<file path="config.mk">
export PLATFORM = asap7
export DESIGN_NAME = console_streamer
export DESIGN_NICKNAME = d
export VERILOG_FILES = /design/src/rtl/console_pkg.sv /design/src/rtl/console_word_buf.sv /design/src/rtl/console_streamer.sv
export SDC_FILE = /design/constraint.sdc
export NUM_CORES = 1
export LEC_CHECK = 0
export BUFFER_PORTS_ARGS = -buffer_cell BUFx2_ASAP7_75t_R
export CORE_UTILIZATION = 25
export CORNER = BC
export CTS_CLUSTER_DIAMETER = 50
export DETAILED_ROUTE_END_ITERATION = 7
export HOLD_SLACK_MARGIN = 6.0
export SETUP_SLACK_MARGIN = 15.0
export SYNTH_ARGS = -nofsm -noshare
export SYNTH_HDL_FRONTEND = slang
export SYNTH_HIERARCHICAL = 1
export SYNTH_MINIMUM_KEEP_SIZE = 0
export SYNTH_SLANG_ARGS = --single-unit
</file>
<file path="constraint.sdc">
# times in ps, capacitances in fF
create_clock -name clk -period 540 [get_ports clk]
set_input_delay 54 -clock clk [delete_from_list [all_inputs] [get_ports clk]]
set_output_delay 54 -clock clk [all_outputs]
set_load 2 [all_outputs]
</file>
<file path="src/rtl/console_pkg.sv">
// Shared types and constants for the console streamer.
//   CONSOLE_ADDR_DEF : default MMIO address of the console write port
//   mode_e           : PATTERN (arithmetic sequence) or STRING (NUL-terminated fetch)
//   state_e          : streamer FSM states
//   align8()         : clears address bits [2:0]
package console_pkg;

   localparam logic [63:0] CONSOLE_ADDR_DEF = 64'hFFFF_FFFF_FFFF_FFFF;
   localparam int unsigned WORD_W           = 64;
   localparam int unsigned BYTE_W           = 8;
   localparam int unsigned IDX_W            = 3;

   typedef enum logic [0:0] {
      MODE_PATTERN = 1'b0,
      MODE_STRING  = 1'b1
   } mode_e;

   typedef enum logic [2:0] {
      START  = 3'd0,
      FETCH  = 3'd1,
      EMIT_P = 3'd2,
      EMIT_S = 3'd3,
      DONE   = 3'd4
   } state_e;

   function automatic logic [WORD_W-1:0] align8(input logic [WORD_W-1:0] addr);
      return {addr[WORD_W-1:3], 3'b000};
   endfunction

endpackage

</file>
<file path="src/rtl/console_word_buf.sv">
// Word buffer for STRING mode: holds one fetched 64-bit word and walks it byte by byte.
// Ports:
//   clk, rst          clock, synchronous active-high reset
//   load_i, data_i    capture a fetched word and restart at byte 0
//   adv_i             step to the next byte
//   cur_byte_c_o      byte at the current index (little-endian: index 0 = bits [7:0])
//   is_nul_c_o        current byte is 8'h00
//   last_byte_c_o     current index is 7
module console_word_buf
   import console_pkg::*;
(
   input  logic              clk,
   input  logic              rst,
   input  logic              load_i,
   input  logic [WORD_W-1:0] data_i,
   input  logic              adv_i,
   output logic [BYTE_W-1:0] cur_byte_c_o,
   output logic              is_nul_c_o,
   output logic              last_byte_c_o
);

   logic [WORD_W-1:0] word_q, word_d;
   logic [IDX_W-1:0]  idx_q,  idx_d;

   // Load has priority over advance; a load always restarts at byte 0.
   always_comb begin
      word_d = word_q;
      idx_d  = idx_q;
      if (load_i) begin
         word_d = data_i;
         idx_d  = '0;
      end else if (adv_i) begin
         idx_d = idx_q + IDX_W'(1);
      end
   end

   always_ff @(posedge clk) begin
      if (rst) begin
         word_q <= '0;
         idx_q  <= '0;
      end else begin
         word_q <= word_d;
         idx_q  <= idx_d;
      end
   end

   assign cur_byte_c_o  = word_q[{idx_q, 3'b000} +: BYTE_W];
   assign is_nul_c_o    = (cur_byte_c_o == '0);
   assign last_byte_c_o = (idx_q == {IDX_W{1'b1}});

endmodule

</file>
<file path="src/rtl/console_streamer.sv">
// Stand-in CPU driver that streams characters to the MMIO console, then raises done.
// PATTERN mode writes FIRST_CHAR, FIRST_CHAR+STEP, ... up to LAST_CHAR.
// STRING mode fetches a NUL-terminated string as 64-bit words and writes it byte by byte.
// Ports:
//   clk, rst               clock, synchronous active-high reset
//   done                   sticky completion flag
//   mem_ren, mem_raddr     read request and 8-byte aligned address (held until mem_rready)
//   mem_rready, mem_rdata  read completion and little-endian data word
//   mem_wen, mem_waddr     console write strobe and constant console address
//   mem_wdata              character, zero-extended
module console_streamer
   import console_pkg::*;
#(
   parameter int unsigned MODE         = 0,
   parameter logic [7:0]  FIRST_CHAR   = 8'h41,
   parameter logic [7:0]  LAST_CHAR    = 8'h5A,
   parameter logic [7:0]  STEP         = 8'd1,
   parameter logic [63:0] STR_ADDR     = 64'h1000,
   parameter int unsigned MAX_CHARS    = 256,
   parameter logic [63:0] CONSOLE_ADDR = CONSOLE_ADDR_DEF
) (
   input  logic        clk,
   input  logic        rst,
   output logic        done,
   output logic        mem_ren,
   output logic [63:0] mem_raddr,
   input  logic        mem_rready,
   input  logic [63:0] mem_rdata,
   output logic        mem_wen,
   output logic [63:0] mem_waddr,
   output logic [63:0] mem_wdata
);

   localparam int unsigned  CNT_W     = $clog2(MAX_CHARS + 1);
   localparam mode_e        MODE_SEL  = (MODE == 1) ? MODE_STRING : MODE_PATTERN;
   localparam logic [63:0]  BASE_ADDR = align8(STR_ADDR);

   state_e              state_q, state_d;
   logic                done_q,  done_d;
   logic                ren_q,   ren_d;
   logic [63:0]         raddr_q, raddr_d;
   logic                wen_q,   wen_d;
   logic [BYTE_W-1:0]   wdata_q, wdata_d;
   logic [BYTE_W-1:0]   char_q,  char_d;
   logic [CNT_W-1:0]    count_q, count_d;

   logic [BYTE_W:0]     pat_sum_c;
   logic [CNT_W-1:0]    count_inc_c;
   logic                buf_load_c;
   logic                buf_adv_c;
   logic [BYTE_W-1:0]   cur_byte_c;
   logic                is_nul_c;
   logic                last_byte_c;

   console_word_buf u_word_buf (
      .clk           (clk),
      .rst           (rst),
      .load_i        (buf_load_c),
      .data_i        (mem_rdata),
      .adv_i         (buf_adv_c),
      .cur_byte_c_o  (cur_byte_c),
      .is_nul_c_o    (is_nul_c),
      .last_byte_c_o (last_byte_c)
   );

   // Next-state and registered-output logic.
   always_comb begin
      state_d     = state_q;
      done_d      = done_q;
      ren_d       = ren_q;
      raddr_d     = raddr_q;
      wen_d       = 1'b0;
      wdata_d     = wdata_q;
      char_d      = char_q;
      count_d     = count_q;
      buf_load_c  = 1'b0;
      buf_adv_c   = 1'b0;
      // 9-bit sum: an 8-bit carry-out ends the sequence instead of wrapping.
      pat_sum_c   = {1'b0, char_q} + {1'b0, STEP};
      count_inc_c = count_q + CNT_W'(1);

      case (state_q)
         START: begin
            if (MODE_SEL == MODE_STRING) begin
               ren_d   = 1'b1;
               raddr_d = BASE_ADDR;
               state_d = FETCH;
            end else if (FIRST_CHAR <= LAST_CHAR) begin
               wen_d   = 1'b1;
               wdata_d = FIRST_CHAR;
               char_d  = FIRST_CHAR;
               state_d = EMIT_P;
            end else begin
               done_d  = 1'b1;
               state_d = DONE;
            end
         end
         EMIT_P: begin
            if (pat_sum_c <= {1'b0, LAST_CHAR}) begin
               wen_d   = 1'b1;
               wdata_d = pat_sum_c[BYTE_W-1:0];
               char_d  = pat_sum_c[BYTE_W-1:0];
            end else begin
               done_d  = 1'b1;
               state_d = DONE;
            end
         end
         FETCH: begin
            if (mem_rready) begin
               buf_load_c = 1'b1;
               ren_d      = 1'b0;
               state_d    = EMIT_S;
            end
         end
         EMIT_S: begin
            if (is_nul_c) begin
               done_d  = 1'b1;
               state_d = DONE;
            end else begin
               wen_d   = 1'b1;
               wdata_d = cur_byte_c;
               count_d = count_inc_c;
               if (count_inc_c == CNT_W'(MAX_CHARS)) begin
                  // Cap reached: done follows on the next edge from DONE.
                  state_d = DONE;
               end else if (last_byte_c) begin
                  // The eighth write and the next read request share a cycle.
                  ren_d   = 1'b1;
                  raddr_d = raddr_q + 64'd8;
                  state_d = FETCH;
               end else begin
                  buf_adv_c = 1'b1;
               end
            end
         end
         DONE: begin
            done_d = 1'b1;
            ren_d  = 1'b0;
         end
         default: state_d = START;
      endcase
   end

   always_ff @(posedge clk) begin
      if (rst) begin
         state_q <= START;
         done_q  <= 1'b0;
         ren_q   <= 1'b0;
         raddr_q <= BASE_ADDR;
         wen_q   <= 1'b0;
         wdata_q <= '0;
         char_q  <= '0;
         count_q <= '0;
      end else begin
         state_q <= state_d;
         done_q  <= done_d;
         ren_q   <= ren_d;
         raddr_q <= raddr_d;
         wen_q   <= wen_d;
         wdata_q <= wdata_d;
         char_q  <= char_d;
         count_q <= count_d;
      end
   end

   assign done      = done_q;
   assign mem_ren   = ren_q;
   assign mem_raddr = raddr_q;
   assign mem_wen   = wen_q;
   assign mem_waddr = CONSOLE_ADDR;
   assign mem_wdata = 64'(wdata_q);

endmodule
</file>
==> results of run 1 <==
-- report_power, final --
group	internal [mW]	switching (mW)	leakage [nW]	total [mW]
registers	0.509	0.0315	26.1	0.540
logic	0.146	0.171	61.0	0.316
clock network	0.488	0.200	9.19	0.689
total	1.14	0.403	96.3	1.55
-- sequential cells by signal, indices dropped and copies added (netlist names) --
register and flops:
u_word_buf/word_q 64, mem_raddr 61, count_q 9, char_q 8, wdata_q 8, state_q 3
u_word_buf/idx_q 3, done 1, mem_ren 1, mem_wen 1
-- per-layer routing --
| metal | track usage (%) | vias to the layer above | wire [um] |
|---|---|---|---|
| M7 | 0 | - | 0 |
| M6 | 0 | 0 | 0 |
| M5 | 1.964 | 0 | 145 |
| M4 | 2.672 | 164 | 288 |
| M3 | 10.13 | 518 | 1262 |
| M2 | 12.48 | 4698 | 1140 |
| M1 | - | 3561 | - |
-- how the worst min path moves through the flow --
stage	endpoint	slack (ps)	cells after the start	from
global placement	char_q[7]	40	2	char_q[7]
CTS	u_word_buf/word_q[16]	10	4	mem_rdata[16]
global route	u_word_buf/word_q[23]	14	4	mem_rdata[23]
floorplan	char_q[7]	39	2	char_q[7]
detailed placement	char_q[7]	41	2	char_q[7]
finish	u_word_buf/word_q[23]	15	4	mem_rdata[23]
-- synthesized netlist by cell type, types with 2 or more instances --
library cell / n / area (um2)
AND3x1: 33 / 2.887
AO21x1: 9 / 0.7873
BUFx3: 5 / 0.4374
OAI21x1: 23 / 2.683
BUFx2: 166 / 12.10
AOI221x1: 2 / 0.4082
DFFHQNx1: 159 / 46.36
AND4x1: 5 / 0.5103
BUFx6f: 6 / 0.8748
AO33x2: 2 / 0.2916
XOR2x2: 4 / 0.6415
OR3x1: 57 / 4.986
AO221x1: 2 / 0.2916
OA211x2: 23 / 2.683
OR5x1: 23 / 2.683
INVx1: 105 / 4.593
XNOR2x2: 33 / 5.293
AOI21x1: 26 / 3.033
XNOR2x1: 12 / 2.100
NOR2x1: 85 / 7.436
OR2x2: 23 / 2.012
NAND2x1: 108 / 9.448
AND2x4: 2 / 0.2916
OA21x2: 74 / 7.552
NOR3x1: 2 / 0.3208
OR4x1: 42 / 4.287
AND2x2: 57 / 4.986
-- worst max-delay path, stage by stage, from the launching register on --
cell	delay, ps
DFFHQNx1	46
BUFx3	40
NAND2x1	23
OA211x2	22
AOI21x1	9
AND4x1	18
AND5x2	27
OR5x1	52
OR4x1	78
OR5x1	54
OAI21x1	11
OA211x2	20
-- cells by family (layout without fill, tap and decap cells) --
group           Yosys count  in the layout  share of synthesized area (%)
simple gates            440            440                          30.75
buf+inv                 282            279                          13.72
compound gates          165            165                          14.03
flops                   159            159                          35.32
xor+xnor                 49             49                          6.120
other cells               2            123                        0.06664
-- layout make-up --
| class | count | share of cell area, % |
|---|---|---|
| flip-flops and latches | 159 | 31.38 |
| multi-input cells | 654 | 45.27 |
| tie cells | 123 | 3.642 |
| well taps | 168 | 3.316 |
| inverters | 105 | 3.119 |
| clock buffers | 32 | 6.227 |
| repair buffers | 142 | 7.046 |
-- through the flow --
stage	utilization, %	instances	hold WS, ps	cell area, um2	total power [mW]
4_1_cts	28.52	1383	10.33	147.7	1.553
2_1_floorplan	-	1218	39.43	136.6	0.8454
3_5_place_dp	26.74	1351	40.76	138.5	0.8698
5_1_grt	28.52	1383	14.43	147.7	1.586
3_3_place_gp	26.74	1351	40.32	138.5	0.8683
6_report	28.52	1383	14.64	147.7	1.545
==> qor.txt, run 1 <==
Gate Count Post-Synth - 1097
DRC - 0
Yosys cell types - 36
Vias in the first global route - 8366
Crit path max fanout - 44
RR Startpoint - u_word_buf/idx_q[0]
Die H - 24.92 um
Drt via density - 6.465
Die Wd - 24.92 um
Top FF cell, synth - DFFHQNx1
Leakage Power - 96.31 nW
PortBufs - 138
Diodes inserted - 0
Number of max-cap violations - 0
Final setup violation count - 0
Sink Count - 159
Worst R2R Setup Slack - 99 ps
DRT Pass-1 Iters - 4
Setup TNS Final - 0 ps
GRT Resource Usage Total - 5.537%
Least-Margin Pin Slew - 239.0 ps
Layout Skew - 7.813 ps
Setup bufs post-CTS - 0
Post-DP HPWL - 2187 um
Final Worst Setup Slack - 99.25 ps
Antenna-violating nets left - 0
Most frequent cells in the layout - DFFHQNx1 (159), BUFx2 (139), NAND2x1 (108)
Largest net degree at the start of global routing - 119
CTS clk-pin slew, worst paths - 11 ps
GRT Residual Overflow - 0
Dpl ws - 109.9 ps
Slew headroom - 25.32%
Rows - 84
Final hold violations - 0
Core area - 518.1 um2
Mapped Area - 131.3 um2
Area Overhead vs Synth - 12.54%
First-pass GRT wire length - 4367 um
H-tree Lvls - 4
Avg Cell Area, Syn - 0.1197 um2
CTS Buffer Depth - 2
Peak Freq - 2.269 GHz
CP Launch Type - register
Hold buffers post-CTS - 0
PwrDens - 10460 nW/um2
Critical path origin - u_word_buf/idx_q[0]
DR vias - 8941
CP required - 588 ps
Root buffer cell - BUFx8
Status - completed
CP arrival - 489 ps
Die Area - 620.8 um2
Average routed wire per standard cell - 2.051 um
Setup CP Type - register to register
Total Wirelength - 2837 um
IO Count - 262
Tcrit/Tclk final - 81.62%
Worst hold path class - primary input to register
Min cycle time layout - 440.8 ps
Total Nets Final - 1269
GP Congestion - 0.5430
Unrepaired setup endpoints after global routing - no
CTS tree - done
Peak VDD IR - 3.426 mV
Sequential area share after synthesis - 35.32%
Seq. cell area - 46.36 um2
Starting Density - 25.34%
Fraction of registers with async set/reset - 0%
Reg-to-Reg End - mem_raddr[62]
Footprint of the multi-input gates - 66.88 um2
Crit path to - mem_raddr[62]
Yosys warnings - 33
Fillers - 2348
Max-slew violations - 0
Detailed router's first-iteration violation count - 204
Register bit total from synthesis - 159
R2R depth - 11
Post-cts resize count - 0
Critical Path End Type - register
Num CTS Buffers - 17
Clock Latency Late Sink - 63 ps
Most common cell after layout, fill and taps aside - DFFHQNx1
Share of cells above drive strength 1 - 32.67%
(Power assumes the default switching activity.)
==> inputs of run 2 (changes only) <==
==> constraint.sdc (replaced) <==
# times in ps, capacitances in fF
create_clock -name clk -period 410 [get_ports clk]
set_input_delay 41 -clock clk [delete_from_list [all_inputs] [get_ports clk]]
set_output_delay 41 -clock clk [all_outputs]
set_load 2 [all_outputs]
==> qor.txt, run 2 (synthesis gave the netlist of run 1 again) <==
DR vias - 9265
Number of max-cap violations - 0
Biggest register - u_word_buf/word_q
Num CTS Buffers - 17
Starting Density - 25.34%
Least-Margin Pin Slew - 174.8 ps
R2R depth - 13
Final setup violation count - 0
Drt via density - 6.372
CTS Buffer Depth - 2
Antenna-violating nets left - 0
Diodes inserted - 0
Flop pwr share - 37.9%
GRT Resource Usage Total - 5.594%
DRC - 0
Die Wd - 24.92 um
Most frequent cells in the layout - BUFx2 (202), DFFHQNx1 (159), NAND2x1 (108)
RR Startpoint - u_word_buf/idx_q[0]
Peak Freq - 2.609 GHz
Average routed wire per standard cell - 1.969 um
Vias in the first global route - 8607
Final hold slack - 12.70 ps
CP required - 459 ps
Combinational share of power - 22.9%
PortBufs - 138
Layout Skew - 7.677 ps
WHS Endpoint - u_word_buf/word_q[23]
Status - completed
Largest net degree at the start of global routing - 81
Slew headroom - 45.37%
Placed cells - 1358
Leakage Power - 98.41 nW
Total Wirelength - 2863 um
Max-slew violations - 0
DRT Pass-1 Iters - 4
H-tree Lvls - 4
Most common cell after layout, fill and taps aside - BUFx2
Crit path max fanout - 46
Min cycle time layout - 383.2 ps
Sink Count - 159
Clock share of power - 39.1%
PwrDens - 12290 nW/um2
Pint - 1.301 mW
Rows - 84
Post-DP HPWL - 2203 um
Detailed router's first-iteration violation count - 129
Unrepaired setup endpoints after global routing - no
Setup TNS Final - 0 ps
Hold_sp - mem_rdata[23]
Placed inst area - 139.4 um2
Share of cells above drive strength 1 - 36.39%
Peak VDD IR - 4.732 mV
GP Congestion - 0.5306
Die Area - 620.8 um2
GRT Residual Overflow - 0
CP Launch Type - register
Total Nets Final - 1340
Worst hold path class - primary input to register
Final hold violations - 0
Hold path depth - 5
CTS clk-pin slew, worst paths - 13 ps
Area Overhead vs Synth - 16.08%
Clock Latency Late Sink - 63 ps
IO Count - 262
Critical path origin - u_word_buf/idx_q[0]
Design area - 152.4 um2
Switching share of total power - 30.54%
Post-layout util - 29.42%
Die H - 24.92 um
Worst R2R Setup Slack - 27 ps
Root buffer cell - BUFx8
First-pass GRT wire length - 4451 um
CP arrival - 433 ps
Tcrit/Tclk final - 93.47%
Critical Path End Type - register
Core area - 518.1 um2
Post-Layout Cell Count - 1454
Fillers - 2297
Largest register FFs - 64
CTS tree - done
Setup CP Type - register to register
Reg-to-Reg End - mem_raddr[62]
Net Switching - 0.5718 mW
run 2: cell count changes in the layout (fill, tap and decap cells not counted):
cell and delta:
BUFx2 +63, BUFx12 -5, BUFx24 -4, CKINVDCx5p33 +4, BUFx4f -3, BUFx6f +3
INVx3 +3, INVx5 +3, INVx6 +3, BUFx3 +2, BUFx10 +1, CKINVDCx6p67 +1
run 2: worst max-delay path by stage:
stage / end
after floorplan: mem_raddr[45]
after global placement: mem_raddr[62]
after detailed placement: mem_raddr[62]
after CTS: mem_raddr[62]
after global routing: mem_raddr[58]
final: mem_raddr[62]
run 2: metrics by stage:
step	worst slack [ps]	total power, mW
floorplan	64.45	1.113
global placement	35.21	1.144
detailed placement	31.16	1.146
CTS	30.11	1.886
global route	17.92	1.929
finish	26.78	1.872
run 2: layout make-up:
cell class	instances	area (um2)	area share, %
Timing Repair Buffer	213	16.01	10.51
Multi-Input combinational cell	654	66.88	43.89
Sequential cell	159	46.36	30.42
Clock buffer	18	5.745	3.770
Tap cell	168	4.899	3.215
Tie cell	123	5.380	3.530
Inverter	105	4.607	3.023
Clock inverter	14	2.508	1.646
run 2: power groups by stage:
stage	combinational (mW)	clock (mW)	sequential, mW
3_3_place_gp	0.414	0	0.729
6_report	0.429	0.733	0.710
5_1_grt	0.452	0.764	0.713
4_1_cts	0.431	0.745	0.711
3_5_place_dp	0.417	0	0.729
2_1_floorplan	0.406	0	0.708
run 2: routing by layer:
metal  global-route usage [%]  wire, um  vias up
M5                      1.932       144        0
M6                          0         0        0
M7                          0         0        -
M2                      12.86      1157     4861
M1                          -         -     3698
M3                      10.27      1297      553
M4                      2.422       264      153
run 2: timing repair:
action                                 CTS  global route
setup endpoints to repair                0             2
setup buffers                            0             0
resized for setup                        0             3
hold buffers                            64             0
endpoints found under the hold margin   64             0
run 2: critical path: stages, from the launching register on:
cell and delay, ps:
DFFHQNx1 44, BUFx10 27, NAND2x1 17, OA211x2 22, AOI21x1 9, AND4x1 18, AND5x2 27, OR5x1 41
BUFx3 21, OR4x1 27, BUFx4f 24, OR5x1 44, OAI21x1 11, OA211x2 20
==> inputs of run 3 (changes only) <==
--- a/config.mk
+++ b/config.mk
@@ -14,6 +14,4 @@
 export SETUP_SLACK_MARGIN = 15.0
 export SYNTH_ARGS = -nofsm -noshare
 export SYNTH_HDL_FRONTEND = slang
-export SYNTH_HIERARCHICAL = 1
-export SYNTH_MINIMUM_KEEP_SIZE = 0
 export SYNTH_SLANG_ARGS = --single-unit
==> qor.txt, run 3 <==
Status - completed
Critical Path End Type - register
H-tree Lvls - 4
Slew headroom - 11.39%
Count leader, synth - BUFx2
Antenna-violating nets left - 0
Detailed router's first-iteration violation count - 237
Diodes inserted - 0
Layout Skew - 6.049 ps
Starting Density - 25.19%
GP Congestion - 0.5398
Setup CP Type - register to register
Crit path max fanout - 25
Setup bufs post-CTS - 0
Largest net degree at the start of global routing - 131
Final setup violation count - 0
Sequential area share after synthesis - 34.86%
Root buffer cell - BUFx8
Top FF cell, synth - DFFHQNx1
DRC - 0
Synth area leader - DFFHQNx1
Die Area - 628.2 um2
Average routed wire per standard cell - 2.128 um
Post-DP HPWL - 2375 um
Yosys warnings - 1
PortBufs - 138
GRT Resource Usage Total - 5.906%
Num CTS Buffers - 17
Fraction of registers with async set/reset - 0%
Mapped Area - 133.0 um2
CP arrival - 415 ps
Die H - 25.06 um
CP required - 461 ps
Total Wirelength - 3128 um
Share of cells above drive strength 1 - 36.69%
CP Launch Type - register
Tcrit/Tclk final - 88.84%
Core area - 527.9 um2
Worst hold path class - primary input to register
Placed cells - 1375
Rows - 85
Max-slew violations - 0
Biggest register - u_word_buf.word_q
Synth area leaders - DFFHQNx1 (35%), BUFx2 (9.7%), OA211x2 (9.6%), NAND2x1 (8.1%), OR3x1 (4.5%)
Least-Margin Pin Slew - 283.6 ps
Largest register FFs - 64
Sink Count - 159
Area Overhead vs Synth - 14.42%
Hold buffers post-CTS - 64
CTS Buffer Depth - 2
Final hold violations - 0
CTS tree - done
Die Wd - 25.06 um
DRT Pass-1 Iters - 4
Drt via density - 6.680
Post-synth top cells - BUFx2 (177), DFFHQNx1 (159), INVx1 (130), NAND2x1 (123), OA211x2 (109)
Top-area cell type share of the netlist area - 34.86%
Yosys cell types - 41
Total Nets Final - 1355
DR vias - 9819
Unrepaired setup endpoints after global routing - no
Number of max-cap violations - 0
Most common cell after layout, fill and taps aside - BUFx2
Overall power - 1.544 mW
Post-Layout Cell Count - 1470
Vias in the first global route - 9019
CTS clk-pin slew, worst paths - 11 ps
Register bit total from synthesis - 159
IO Count - 262
Setup TNS Final - 0 ps
Min cycle time layout - 364.2 ps
PwrDens - 10150 nW/um2
Avg Cell Area, Syn - 0.1185 um2
Peak Freq - 2.746 GHz
First-pass GRT wire length - 4684 um
Most frequent cells in the layout - BUFx2 (203), DFFHQNx1 (158), INVx1 (129)
Post-cts resize count - 0
Gate Count Post-Synth - 1122
Leakage Power - 96.13 nW
Clock Latency Late Sink - 61 ps
GRT Residual Overflow - 0
Peak VDD IR - 3.270 mV
[run 3: cell types whose count changed after synthesis, moves of 9 or more]
cell / delta
OA211x2: +86
OA21x2: -55
NOR2x1: -40
INVx1: +25
AND2x2: -19
NAND2x1: +15
OR4x1: -15
AO21x1: +13
OR3x1: +12
AND4x1: +11
BUFx2: +11
XNOR2x1: -11
AOI21x1: -10
OR5x1: -9
[run 3: final cells by class]
type,instances,area [um2]
repair buffers,215,16.15
tie cells,123,5.380
clock buffers,22,6.401
inverters,130,5.701
multi-input cells,642,66.12
flip-flops and latches,159,46.38
well taps,170,4.957
clock inverters,9,1.064
fillers,2448,375.8
[run 3: power breakdown]
| group | switching (mW) | total [mW] | internal, mW | leakage, nW |
|---|---|---|---|---|
| registers | 0.0137 | 0.627 | 0.614 | 26.2 |
| clock network | 0.282 | 0.743 | 0.462 | 7.08 |
| logic | 0.0995 | 0.174 | 0.0744 | 62.9 |
| total | 0.395 | 1.54 | 1.15 | 96.1 |
[run 3: path summary, 6_finish.rpt]
| path | cells past startpoint | to | slack, ps | start |
|---|---|---|---|---|
| max | 10 | mem_raddr[28] | 46 | u_word_buf.idx_q[0] |
| min | 3 | u_word_buf.word_q[20] | 11 | mem_rdata[20] |
| max reg2reg | 10 | mem_raddr[28] | 46 | u_word_buf.idx_q[0] |
| min reg2reg | 1 | done | 37 | done |
[run 3: per-stage QoR]
step	hold slack [ps]	utilization [%]	cell area [um2]	worst slack, ps
after global placement	36.42	26.52	140.0	49.44
after global routing	8.134	28.82	152.2	37.24
after CTS	7.649	28.82	152.2	47.58
after floorplan	35.35	-	138.3	111.0
after detailed placement	36.74	26.52	140.0	46.21
final	11.35	28.82	152.2	45.77
[run 3: cells by family after synthesis]
logic type / after synthesis / synth area share (%)
flops: 159 / 34.86
compound gates: 203 / 17.53
xor+xnor: 28 / 3.388
buf+inv: 319 / 15.38
simple gates: 411 / 28.77
other cells: 2 / 0.06578
[run 3: routing by layer]
layer / track usage, % / vias to the layer above / wire length, um
M7: 0 / - / 0
M6: 0 / 0 / 0
M5: 1.623 / 0 / 136
M4: 2.809 / 139 / 334
M3: 11.12 / 598 / 1411
M2: 13.41 / 5213 / 1246
M1: - / 3869 / -
[run 3: critical path, cell delays in order, from the launching register on]
cell and delay, ps:
DFFHQNx2 69, BUFx6f 27, NAND2x1 7, OA211x2 27
OR3x1 33, AO22x1 23, OR5x1 44, BUFx3 32
AND3x1 36, XNOR2x2 28, AND2x2 14
